File: src/rtl/csr_islem_birimi.sv
// Execute-side Zicsr micro-op unit: reads and reserves a CSR, computes the new value,
// issues the tagged write and returns the old value to writeback.
//
// state  | meaning
// BOSTA  | idle, ready to accept a CSR uop
// BEKLE  | read port driven, waiting for the CSR to have no pending writer
// YAZ    | tagged write issued (restoring old value when flushed)
// SONUC  | old value held on the result port until writeback takes it
module csr_islem_birimi #(
  parameter int MXLEN         = 32,
  parameter int CSR_ADRES_BIT = 12,
  parameter int UOP_TAG_BIT   = 4,
  parameter int PS_BIT        = 32,
  parameter int EXC_CODE_BIT  = 5
) (
  input  logic                     clk_i,
  input  logic                     rstn_i,
  input  logic                     uop_gecerli_i,
  output logic                     uop_hazir_o,
  input  logic [2:0]               uop_islem_i,
  input  logic [CSR_ADRES_BIT-1:0] uop_adres_i,
  input  logic [MXLEN-1:0]         uop_rs1_i,
  input  logic [4:0]               uop_uimm_i,
  input  logic                     uop_rs1_sifir_i,
  input  logic [UOP_TAG_BIT-1:0]   uop_etiket_i,
  input  logic [PS_BIT-1:0]        uop_ps_i,
  output logic [CSR_ADRES_BIT-1:0] oku_istek_adres_o,
  output logic [UOP_TAG_BIT-1:0]   oku_istek_etiket_o,
  output logic                     oku_istek_etiket_gecerli_o,
  input  logic [MXLEN-1:0]         csr_veri_i,
  input  logic                     csr_gecerli_i,
  output logic [MXLEN-1:0]         yaz_istek_veri_o,
  output logic [CSR_ADRES_BIT-1:0] yaz_istek_adres_o,
  output logic [UOP_TAG_BIT-1:0]   yaz_istek_etiket_o,
  output logic                     yaz_istek_gecerli_o,
  output logic [MXLEN-1:0]         sonuc_veri_o,
  output logic [UOP_TAG_BIT-1:0]   sonuc_etiket_o,
  output logic                     sonuc_gecerli_o,
  input  logic                     sonuc_hazir_i,
  output logic [PS_BIT-1:0]        yurut_odd_ps_o,
  output logic [EXC_CODE_BIT-1:0]  yurut_odd_kod_o,
  output logic [MXLEN-1:0]         yurut_odd_bilgi_o,
  output logic                     yurut_odd_gecerli_o,
  input  logic                     bosalt_i
);

  typedef enum logic [1:0] {BOSTA, BEKLE, YAZ, SONUC} durum_t;

  durum_t r_durum;
  durum_t w_durum_sonraki;

  logic [2:0]               r_islem;
  logic [CSR_ADRES_BIT-1:0] r_adres;
  logic [MXLEN-1:0]         r_rs1;
  logic [4:0]               r_uimm;
  logic                     r_rs1_sifir;
  logic [UOP_TAG_BIT-1:0]   r_etiket;
  logic [PS_BIT-1:0]        r_ps;
  logic [MXLEN-1:0]         r_eski;
  logic [MXLEN-1:0]         r_yeni;

  logic                     w_kabul;
  logic                     w_oku_tamam;
  logic                     w_yazma;
  logic                     w_yasadisi;
  logic [MXLEN-1:0]         w_kaynak;
  logic [MXLEN-1:0]         w_yeni;

  // Set/clear with a zero source never modify the CSR, so they must not count as writes
  // (this is what lets read-only CSRs be read with CSRRS x0).
  always_comb begin
    w_kaynak   = r_islem[2] ? {{(MXLEN-5){1'b0}}, r_uimm} : r_rs1;
    w_yazma    = !(r_islem[1] && r_rs1_sifir);
    w_yasadisi = (r_islem[1:0] == 2'b00) ||
                 (w_yazma && (r_adres[CSR_ADRES_BIT-1 -: 2] == 2'b11));
    case (r_islem[1:0])
      2'b01:   w_yeni = w_kaynak;
      2'b10:   w_yeni = csr_veri_i | w_kaynak;
      2'b11:   w_yeni = csr_veri_i & ~w_kaynak;
      default: w_yeni = csr_veri_i;
    endcase
  end

  always_comb begin
    w_durum_sonraki            = r_durum;
    w_kabul                    = 1'b0;
    w_oku_tamam                = 1'b0;
    uop_hazir_o                = 1'b0;
    oku_istek_adres_o          = '0;
    oku_istek_etiket_o         = '0;
    oku_istek_etiket_gecerli_o = 1'b0;
    yaz_istek_veri_o           = '0;
    yaz_istek_adres_o          = '0;
    yaz_istek_etiket_o         = '0;
    yaz_istek_gecerli_o        = 1'b0;
    sonuc_veri_o               = '0;
    sonuc_etiket_o             = '0;
    sonuc_gecerli_o            = 1'b0;
    yurut_odd_ps_o             = '0;
    yurut_odd_kod_o            = '0;
    yurut_odd_bilgi_o          = '0;
    yurut_odd_gecerli_o        = 1'b0;
    case (r_durum)
      BOSTA: begin
        uop_hazir_o = 1'b1;
        if (uop_gecerli_i && !bosalt_i) begin
          w_kabul         = 1'b1;
          w_durum_sonraki = BEKLE;
        end
      end
      BEKLE: begin
        oku_istek_adres_o = r_adres;
        if (bosalt_i) begin
          w_durum_sonraki = BOSTA;
        end else if (w_yasadisi) begin
          yurut_odd_gecerli_o = 1'b1;
          yurut_odd_kod_o     = EXC_CODE_BIT'(2);
          yurut_odd_ps_o      = r_ps;
          yurut_odd_bilgi_o   = {{(MXLEN-CSR_ADRES_BIT){1'b0}}, r_adres};
          w_durum_sonraki     = BOSTA;
        end else if (csr_gecerli_i) begin
          w_oku_tamam = 1'b1;
          if (w_yazma) begin
            oku_istek_etiket_o         = r_etiket;
            oku_istek_etiket_gecerli_o = 1'b1;
            w_durum_sonraki            = YAZ;
          end else begin
            w_durum_sonraki = SONUC;
          end
        end
      end
      YAZ: begin
        // A flushed write still goes out with the old value so the reservation is released.
        yaz_istek_gecerli_o = 1'b1;
        yaz_istek_adres_o   = r_adres;
        yaz_istek_etiket_o  = r_etiket;
        yaz_istek_veri_o    = bosalt_i ? r_eski : r_yeni;
        w_durum_sonraki     = bosalt_i ? BOSTA : SONUC;
      end
      SONUC: begin
        sonuc_gecerli_o = 1'b1;
        sonuc_veri_o    = r_eski;
        sonuc_etiket_o  = r_etiket;
        if (bosalt_i || sonuc_hazir_i) begin
          w_durum_sonraki = BOSTA;
        end
      end
      default: w_durum_sonraki = BOSTA;
    endcase
  end

  always_ff @(posedge clk_i or negedge rstn_i) begin
    if (!rstn_i) begin
      r_durum <= BOSTA;
    end else begin
      r_durum <= w_durum_sonraki;
    end
  end

  always_ff @(posedge clk_i or negedge rstn_i) begin
    if (!rstn_i) begin
      r_islem     <= '0;
      r_adres     <= '0;
      r_rs1       <= '0;
      r_uimm      <= '0;
      r_rs1_sifir <= 1'b0;
      r_etiket    <= '0;
      r_ps        <= '0;
      r_eski      <= '0;
      r_yeni      <= '0;
    end else begin
      if (w_kabul) begin
        r_islem     <= uop_islem_i;
        r_adres     <= uop_adres_i;
        r_rs1       <= uop_rs1_i;
        r_uimm      <= uop_uimm_i;
        r_rs1_sifir <= uop_rs1_sifir_i;
        r_etiket    <= uop_etiket_i;
        r_ps        <= uop_ps_i;
      end
      if (w_oku_tamam) begin
        r_eski <= csr_veri_i;
        r_yeni <= w_yeni;
      end
    end
  end

endmodule
File: config.mk
export PLATFORM = asap7
export DESIGN_NAME = csr_islem_birimi
export DESIGN_NICKNAME = d
export VERILOG_FILES = /design/src/rtl/csr_islem_birimi.sv
export SDC_FILE = /design/constraint.sdc
export NUM_CORES = 1
export LEC_CHECK = 0
export BUFFER_PORTS_ARGS = -buffer_cell BUFx2_ASAP7_75t_R
export CORE_MARGIN = 0.5
export CORE_UTILIZATION = 48
export CORNER = TC
export DETAILED_ROUTE_END_ITERATION = 8
export PLACE_DENSITY = 0.79
export REMOVE_ABC_BUFFERS = 1
export SKIP_LAST_GASP = 1
export SLEW_MARGIN = 20
export SYNTH_ARGS = -nofsm -noshare
export SYNTH_HDL_FRONTEND = slang
export SYNTH_SLANG_ARGS = --single-unit
File: constraint.sdc
# times in ps, capacitances in fF
create_clock -name clk_i -period 300 [get_ports clk_i]
set_input_delay 60 -clock clk_i [delete_from_list [all_inputs] [get_ports clk_i]]
set_output_delay 60 -clock clk_i [all_outputs]
set_load 5 [all_outputs]
==> results of run 1 <==
[where the power goes]
part / switching, mW / internal, mW / total (mW)
combinational: 1.03 / 1.01 / 2.04
clock: 0.256 / 0.301 / 0.557
sequential: 0.330 / 1.02 / 1.35
total: 1.62 / 2.33 / 3.95
[worst max-delay path by stage]
stage	end	slack (ps)	cells past startpoint
3_5_place_dp	oku_istek_etiket_o[2]	7	7
6_report	yurut_odd_ps_o[11]	-84	6
2_1_floorplan	r_adres[0]	-521	4
5_1_grt	yurut_odd_ps_o[11]	-93	6
3_3_place_gp	yurut_odd_ps_o[20]	6	6
4_1_cts	yurut_odd_ps_o[5]	-78	6
[logic make-up (layout without fill, tap and decap cells)]
group,after synthesis,count (layout)
compound gates,262,262
flops,155,155
simple gates,324,324
xor+xnor,2,2
other cells,2,179
buf+inv,168,584
[registers in the layout, summed over array words and instances (netlist names)]
signal,cells
r_rs1_sifir,1
r_rs1,32
r_adres,12
r_durum,2
r_ps,32
r_eski,32
r_islem,3
r_etiket,4
r_yeni,32
r_uimm,5
[through the flow]
step	hold WS [ps]	power, mW	utilization
after global placement	59.1	2.97	0.595
final	7.73	3.95	0.713
after global routing	3.71	4.07	0.713
after CTS	0.415	3.82	0.691
after floorplan	38.8	2.61	-
after detailed placement	59.6	2.99	0.595
[cells in the mapped netlist]
cell	n	share of area
TIEHIx1	1	0.00034
AND4x2	1	0.00092
OA22x2	27	0.031
OA211x2	33	0.030
XOR2x2	1	0.0013
AOI221x1	4	0.0064
OAI21x1	1	0.00092
NAND2x1	42	0.029
OR2x2	6	0.0041
AOI21x1	5	0.0046
AND4x1	1	0.00080
OR3x1	2	0.0014
NOR2x1	233	0.16
AND2x4	2	0.0023
TIELOx1	1	0.00034
AOI22x1	5	0.0057
BUFx4f	12	0.011
AND2x2	6	0.0041
AO22x1	27	0.028
XNOR2x2	1	0.0013
AO21x2	10	0.0080
AO221x1	2	0.0023
BUFx3	13	0.0090
INVx2	2	0.00092
OA21x2	3	0.0024
INVx1	72	0.025
DFFASRHQNx1	155	0.46
AO21x1	145	0.10
BUFx12f	2	0.0041
BUFx6f	1	0.0011
BUFx2	66	0.038
AND3x1	31	0.021
[metal layers]
metal  routed length (um)  vias to the layer above
M7                      0                        -
M6                      0                        0
M5                    129                        0
M4                    430                      189
M3                   1730                     1012
M2                   1080                     5821
M1                      -                     3964
[area by class of cell]
cell class / count / area share
Clock buffer: 22 / 0.0223
Clock inverter: 10 / 0.00740
Inverter: 74 / 0.0182
Multi-Input combinational cell: 588 / 0.322
Sequential cell: 155 / 0.314
Tap cell: 120 / 0.0187
Tie cell: 179 / 0.0419
Timing Repair Buffer: 478 / 0.255
[worst max-delay path: stages (launching register included)]
cell         delay (ps)
DFFASRHQNx1          61
OR2x2                27
AOI22x1              14
OR3x2                48
BUFx6f               31
NOR2x1               17
BUFx2                30
[repair_timing]
item,in CTS,in global routing
hold endpoints to repair,137,5
gates cloned,10,6
setup buffers,11,12
endpoints found under the setup margin,149,247
pin swaps,4,8
hold buffers,115,5
gates resized for setup,321,107
==> results.sh, run 1 <==
export IMPL_m3_usage=0.272
export IMPL_n_fill_cell=1105
export IMPL_antenna_cells=0
export IMPL_relSlewSlack=0.597
export IMPL_grt_max_degree=50
export IMPL_wl_um=3370
export IMPL_grt_overflow=0
export IMPL_busiest_layer="M2"
export IMPL_cts_buffer_depth=2
export IMPL_gr_usage_all_layers=0.131
export IMPL_vdd_drop_max_v=0.00825
export IMPL_final_cell_area_sq_um=187
export IMPL_r2r_cells=9
export IMPL_reg2reg_from="r_durum[0]"
export IMPL_path_max_fanout=16
export IMPL_ys_ff_latch=155
export IMPL_maxCapViolCount=0
export IMPL_multi_input_area_sq_um=60.2
export IMPL_synth_fa_ha_area_frac=0
export IMPL_final_common_cell="BUFx2"
export IMPL_cts_clk_slew_worst_paths_ps=17
export IMPL_post_drt_wl_per_cell_um=2.07
export IMPL_insertion_delay_ps=85
export IMPL_gp_congestion=0.551
export IMPL_finalMaxSlewViolations=0
export IMPL_dp_slack_ps=7.01
export IMPL_worstHoldStart="csr_veri_i[1]"
export IMPL_rows=60
export IMPL_die_w_um=17.3
export IMPL_hold_path_class="input port to flop"
export IMPL_reg2reg_slack_ps=3
export IMPL_critPathLaunchType="flop"
export IMPL_rsz0062_at_grt="true"
export IMPL_use_m2=0.296
export IMPL_yosys_warnings=1
export IMPL_synth_avg_cell_area_sq_um=0.139
export IMPL_dieArea_sq_um=298
export IMPL_cp_required_ps=240
export IMPL_hold_path_endpoint="r_yeni[1]"
export IMPL_drive_gt1_frac=0.442
export IMPL_synth_cell_types=32
export IMPL_finClkSkew_ps=6.77
export IMPL_hold_violations=0
export IMPL_grt_use_m4=0.0382
export IMPL_via_count=11000
export IMPL_powerDensity_nw_per_um2=21100
export IMPL_grt_pass1_wl_um=5070
export IMPL_min_period_over_period=1.28
export IMPL_fmax_mhz=2600
export IMPL_worst_pin_slew_ps=129
export IMPL_drtIter0Drc=201
export IMPL_via_per_inst=6.76
export IMPL_synthXorXnorAreaFrac=0.00253
export IMPL_hold_depth=3
export IMPL_synthCells=913
export IMPL_dpl_cell_count=1441
export IMPL_ios=301
export IMPL_final_cell_mix="BUFx2, NOR2x1, DFFASRHQNx1, TIEHIx1, AO21x1"
export IMPL_outcome="finished with violations"
export IMPL_post_route_min_period_ps=384
export IMPL_regArea_sq_um=58.8
export IMPL_initial_core_util=0.483
export IMPL_path_class="flop to primary output"
export IMPL_tns_ps=-9271
export IMPL_dp_hpwl_um=2030
export IMPL_cts_sinks=155
export IMPL_cp_end_kind="primary output"
export IMPL_grt_pass1_vias=10200
export IMPL_cp_startpoint="r_rs1_sifir"
export IMPL_drt_drc_violations_left=0
export IMPL_root_buffer="BUFx4"
export IMPL_synth_comb_area_leader="simple AND/OR/NAND/NOR gates"
export IMPL_drt_first_pass_iters=4
export IMPL_r2r_end="r_ps[14]"
export IMPL_placed_area_sq_um=156
export IMPL_drtAntennaViolNets=0
export IMPL_p_leak_nw=167
export IMPL_cts_htree_levels=4
export IMPL_yosysSeqAreaShare=0.463
export IMPL_synth_area_sq_um=127
export IMPL_synth_simple_gate_area_share=0.225
export IMPL_finalSetupViolations=150
export IMPL_violations="setup timing"
export IMPL_crit_arrival_ps=324
export IMPL_core_sq_um=262
export IMPL_tritoncts="done"
export IMPL_final_nets=1620
export IMPL_fin_ws_ps=-84.1
export IMPL_cts_buffers=17
export IMPL_syn2layout_area_growth_pct=47.5
export IMPL_synth_compound_area_frac=0.220
export IMPL_layout_cells_non_filler=1626
export IMPL_die_h_um=17.3
export IMPL_io_buffer_count=276
(Power assumes the default switching activity.)
==> run 2: changes to the inputs <==
CORE_MARGIN = 1   (was 0.5)
==> results.sh, run 2 (synthesis gave the netlist of run 1 again) <==
export IMPL_n_fill_cell=1121
export IMPL_path_max_fanout=14
export IMPL_drt_drc_violations_left=0
export IMPL_gp_congestion=0.568
export IMPL_final_cell_mix="BUFx2, NOR2x1, DFFASRHQNx1, TIEHIx1, AO21x1"
export IMPL_power_total_mw=3.96
export IMPL_wl_m2_um=1070
export IMPL_grt_pass1_vias=10100
export IMPL_worst_pin_slew_ps=111
export IMPL_min_period_over_period=1.26
export IMPL_insertion_delay_ps=85
export IMPL_critPathLaunchType="flop"
export IMPL_maxCapViolCount=0
export IMPL_multi_input_area_sq_um=60.1
export IMPL_syn2layout_area_growth_pct=46.7
export IMPL_initial_core_util=0.491
export IMPL_rsz0062_at_grt="true"
export IMPL_cts_htree_levels=4
export IMPL_drtAntennaViolNets=0
export IMPL_core_sq_um=258
export IMPL_grt_overflow=0
export IMPL_tritoncts="done"
export IMPL_finClkSkew_ps=6.89
export IMPL_antenna_cells=0
export IMPL_die_h_um=18.3
export IMPL_utilization=0.721
export IMPL_cts_clk_slew_worst_paths_ps=17
export IMPL_path_class="flop to primary output"
export IMPL_p_leak_nw=165
export IMPL_relSlewSlack=0.654
export IMPL_drtIter0Drc=209
export IMPL_tns_ps=-9380
export IMPL_crit_arrival_ps=319
export IMPL_finalMaxSlewViolations=0
export IMPL_gr_usage_all_layers=0.120
export IMPL_via_per_inst=6.66
export IMPL_hold_path_class="input port to asynchronous set/reset pin"
export IMPL_fmax_mhz=2640
export IMPL_grt_pass1_wl_um=5230
export IMPL_outcome="finished with violations"
export IMPL_m3WireLength_um=1710
export IMPL_dp_slack_ps=1.15
export IMPL_drive_gt1_frac=0.436
export IMPL_die_w_um=18.3
export IMPL_final_nets=1608
export IMPL_regArea_sq_um=58.8
export IMPL_via_count=10700
export IMPL_dieArea_sq_um=333
export IMPL_vdd_drop_max_v=0.0107
export IMPL_io_buffer_count=276
export IMPL_final_common_cell="BUFx2"
export IMPL_cts_buffer_depth=2
export IMPL_wl_um=3440
export IMPL_hold_violations=0
export IMPL_powerDensity_nw_per_um2=21300
export IMPL_dp_hpwl_um=2160
export IMPL_cp_required_ps=240
export IMPL_cp_end_kind="primary output"
export IMPL_rows=59
export IMPL_root_buffer="BUFx4"
export IMPL_violations="setup timing"
export IMPL_placed_area_sq_um=156
export IMPL_finalSetupViolations=170
export IMPL_grt_max_degree=70
export IMPL_fin_ws_ps=-78.9
export IMPL_post_drt_wl_per_cell_um=2.14
export IMPL_post_route_min_period_ps=379
export IMPL_cts_buffers=17
export IMPL_wl_m4_um=484
export IMPL_cts_sinks=155
export IMPL_drt_first_pass_iters=4
export IMPL_ios=301
export IMPL_final_cell_area_sq_um=186
-- run 2: changes by cell type in the layout (fill, tap and decap cells not counted), sizes merged --
cell,change
BUF,-14
CKINVDC,+1
INV,+1
-- run 2: path summary, 6_finish.rpt --
path                                         to  cells past startpoint           start  slack (ps)
setup / recovery           yurut_odd_bilgi_o[6]                      6      r_durum[1]         -79
hold / removal                          r_ps[4]                      2          rstn_i           2
setup reg to reg                       r_ps[28]                      9      r_durum[1]         -16
hold reg to reg                       r_yeni[1]                      1       r_yeni[1]          60
max in group asynchronous            r_yeni[24]                      3          rstn_i         191
min in group clk_i                   r_eski[26]                      2  csr_veri_i[26]           5
-- run 2: report_power, final --
part	total [mW]	internal, mW	switching (mW)
Sequential	1.35	1.02	0.325
Combinational	2.05	1.01	1.04
Clock	0.561	0.292	0.269
-- run 2: critical path, cell delays in order, from the launching register on --
cell and delay, ps:
DFFASRHQNx1 61, BUFx3 28, NAND2x2 13, OR3x2 49, BUFx6f 34, NOR2x1 15, BUFx2 30
-- run 2: routing by layer --
metal / up-vias / track usage / part of all wire
M3: 995 / 0.246 / 0.50
M7: - / 0 / 0
M2: 5623 / 0.262 / 0.31
M5: 0 / 0.0368 / 0.051
M6: 0 / 0 / 0
M1: 3940 / - / -
M4: 180 / 0.0424 / 0.14
-- run 2: repair_timing --
| action | CTS | global route |
|---|---|---|
| setup endpoints to repair | 149 | 202 |
| setup buffers | 12 | 11 |
| gates cloned | 9 | 5 |
| gates resized for setup | 298 | 141 |
| endpoints found under the hold margin | 147 | 0 |
| hold buffers | 117 | 0 |
| pin swaps | 4 | 7 |
-- run 2: cell type report --
class                           instances  area share
Tie cell                              179      0.0421
Inverter                               74      0.0183
Clock buffer                           20      0.0209
Sequential cell                       155       0.316
Multi-Input combinational cell        588       0.323
Clock inverter                         12      0.0103
Timing Repair Buffer                  466       0.251
Tap cell                              118      0.0185
-- run 2: through the flow --
stage | instances | hold slack [ps]
after CTS | 1606 | 1.11
after floorplan | 996 | 38.8
after detailed placement | 1436 | 59.7
after global routing | 1612 | 0.327
final | 1612 | 1.65
after global placement | 1436 | 59.0
==> run 3: changes to the inputs <==
BUFFER_PORTS_ARGS = default   (was -buffer_cell BUFx2_ASAP7_75t_R)
CORE_UTILIZATION = 58   (was 48)
DONT_BUFFER_PORTS = 1   (was default)
==> results.sh, run 3 (synthesis gave the netlist of run 1 again) <==
export IMPL_outcome="finished with violations"
export IMPL_violations="setup timing"
export IMPL_final_cell_area_sq_um=192
export IMPL_multi_input_area_sq_um=63.5
export IMPL_core_sq_um=215
export IMPL_cp_num_buf_inv=2
export IMPL_cp_common_cell="NOR2x1"
export IMPL_cpPeakStageDelay_ps=73
export IMPL_finalMaxSlewViolations=0
export IMPL_drtIter0Drc=261
export IMPL_relSlewSlack=0.499
export IMPL_min_period_over_period=1.34
export IMPL_die_w_um=16.8
export IMPL_finClkSkew_ps=6.93
export IMPL_cts_buffers=17
export IMPL_antenna_cells=0
export IMPL_cp_end_kind="primary output"
export IMPL_finalSetupViolations=275
export IMPL_grt_overflow=0
export IMPL_n_fill_cell=596
export IMPL_dp_hpwl_um=1980
export IMPL_crit_family="simple AND/OR/NAND/NOR gates"
export IMPL_hold_depth=3
export IMPL_holdWs_ps=5.89
export IMPL_dieArea_sq_um=282
export IMPL_cp_num_cells=6
export IMPL_worst_pin_slew_ps=160
export IMPL_power_total_mw=4.35
export IMPL_drt_first_pass_iters=4
export IMPL_critPathLaunchType="flop"
export IMPL_dp_slack_ps=1.08
export IMPL_final_common_cell="BUFx2"
export IMPL_utilization=0.892
export IMPL_path_cells="NOR2x1 > AOI22x1 > OR3x2 > BUFx6f > BUFx8 > NOR2x1"
export IMPL_ios=301
export IMPL_tritoncts="done"
export IMPL_rsz0062_at_grt="true"
export IMPL_drtAntennaViolNets=0
export IMPL_fin_ws_ps=-103
export IMPL_fmax_mhz=2480
export IMPL_cts_sinks=155
export IMPL_syn2layout_area_growth_pct=51.2
export IMPL_wl_um=5050
export IMPL_powerDensity_nw_per_um2=22700
export IMPL_cts_htree_levels=4
export IMPL_regArea_sq_um=58.8
export IMPL_rows=54
export IMPL_gr_usage_all_layers=0.165
export IMPL_drive_gt1_frac=0.464
export IMPL_cts_buffer_depth=2
export IMPL_grt_pass1_wl_um=5820
export IMPL_path_class="flop to primary output"
export IMPL_hold_path_class="input port to flop"
export IMPL_io_buffer_count=0
export IMPL_grt_pass1_vias=10400
export IMPL_hold_violations=0
export IMPL_final_cell_mix="BUFx2, DFFASRHQNx1, TIEHIx1"
export IMPL_cp_required_ps=240
export IMPL_maxCapViolCount=0
export IMPL_p_leak_nw=179
export IMPL_drt_drc_violations_left=0
export IMPL_final_nets=1575
export IMPL_gp_congestion=0.582
export IMPL_post_drt_wl_per_cell_um=3.22
export IMPL_r2r_cells=12
export IMPL_cts_clk_slew_worst_paths_ps=17
export IMPL_via_per_inst=7.96
export IMPL_root_buffer="BUFx4"
export IMPL_path_max_fanout=5
export IMPL_die_h_um=16.8
export IMPL_post_route_min_period_ps=403
export IMPL_cp_slowest_cell="DFFASRHQNx1"
export IMPL_placed_area_sq_um=141
export IMPL_grt_max_degree=156
export IMPL_via_count=12500
export IMPL_initial_core_util=0.590
export IMPL_vdd_drop_max_v=0.00890
export IMPL_crit_arrival_ps=343
export IMPL_insertion_delay_ps=86
run 3: cell types whose count changed in the layout (fill, tap and decap cells not counted), sizes merged:
| cell | change |
|---|---|
| INV | -1 |
| CKINVDC | -3 |
| BUF | -29 |
run 3: layout make-up:
cell class,instances,area share
Clock buffer,24,0.0228
Clock inverter,8,0.00357
Inverter,74,0.0180
Multi-Input combinational cell,588,0.331
Sequential cell,155,0.306
Tap cell,108,0.0164
Tie cell,179,0.0408
Timing Repair Buffer,433,0.261
run 3: final timing paths:
kind / startpoint / endpoint / slack, ps
worst max-delay path: r_adres[11] / yurut_odd_ps_o[12] / -103
worst min-delay path: csr_veri_i[0] / r_yeni[0] / 6
max in group asynchronous: rstn_i / r_rs1[4] / 173
min in group asynchronous: rstn_i / r_ps[9] / 8
worst max register to register: r_durum[1] / r_ps[11] / -73
worst min register to register: r_yeni[0] / r_yeni[0] / 60
run 3: worst register-to-register path: cells and delay by family (launching register included):
| kind | cells | stage delay, ps |
|---|---|---|
| buffers and inverters | 8 | 171 |
| AND/OR/NAND/NOR | 3 | 79 |
| flip-flops | 1 | 80 |
| AO/OA/AOI/OAI | 1 | 24 |
run 3: layer usage:
metal  up-vias  wire length [um]  track usage
M1        3874                 -            -
M2        6477              1240        0.323
M3        1803              2510        0.362
M4         332               918       0.0622
M5           4               371       0.0566
M6           2                 2            0
M7           -                 4            0
run 3: through the flow:
stage | setup TNS, ps | cells
floorplan | -65703 | 996
global placement | 0 | 1220
detailed placement | 0 | 1220
CTS | -8506 | 1523
global route | -16897 | 1569
finish | -15626 | 1569
run 3: where the power goes:
| group | switching, mW | internal (mW) | leakage, nW |
|---|---|---|---|
| logic | 1.21 | 1.15 | 145 |
| registers | 0.406 | 1.02 | 26.5 |
| clock network | 0.255 | 0.307 | 7.19 |
| total | 1.87 | 2.48 | 179 |
run 3: repair_timing:
item | in CTS | in global routing
setup buffers | 21 | 22
gates cloned | 12 | 26
pin swaps | 15 | 29
hold buffers | 239 | 2
endpoints found under the hold margin | 281 | 31
endpoints found under the setup margin | 149 | 273
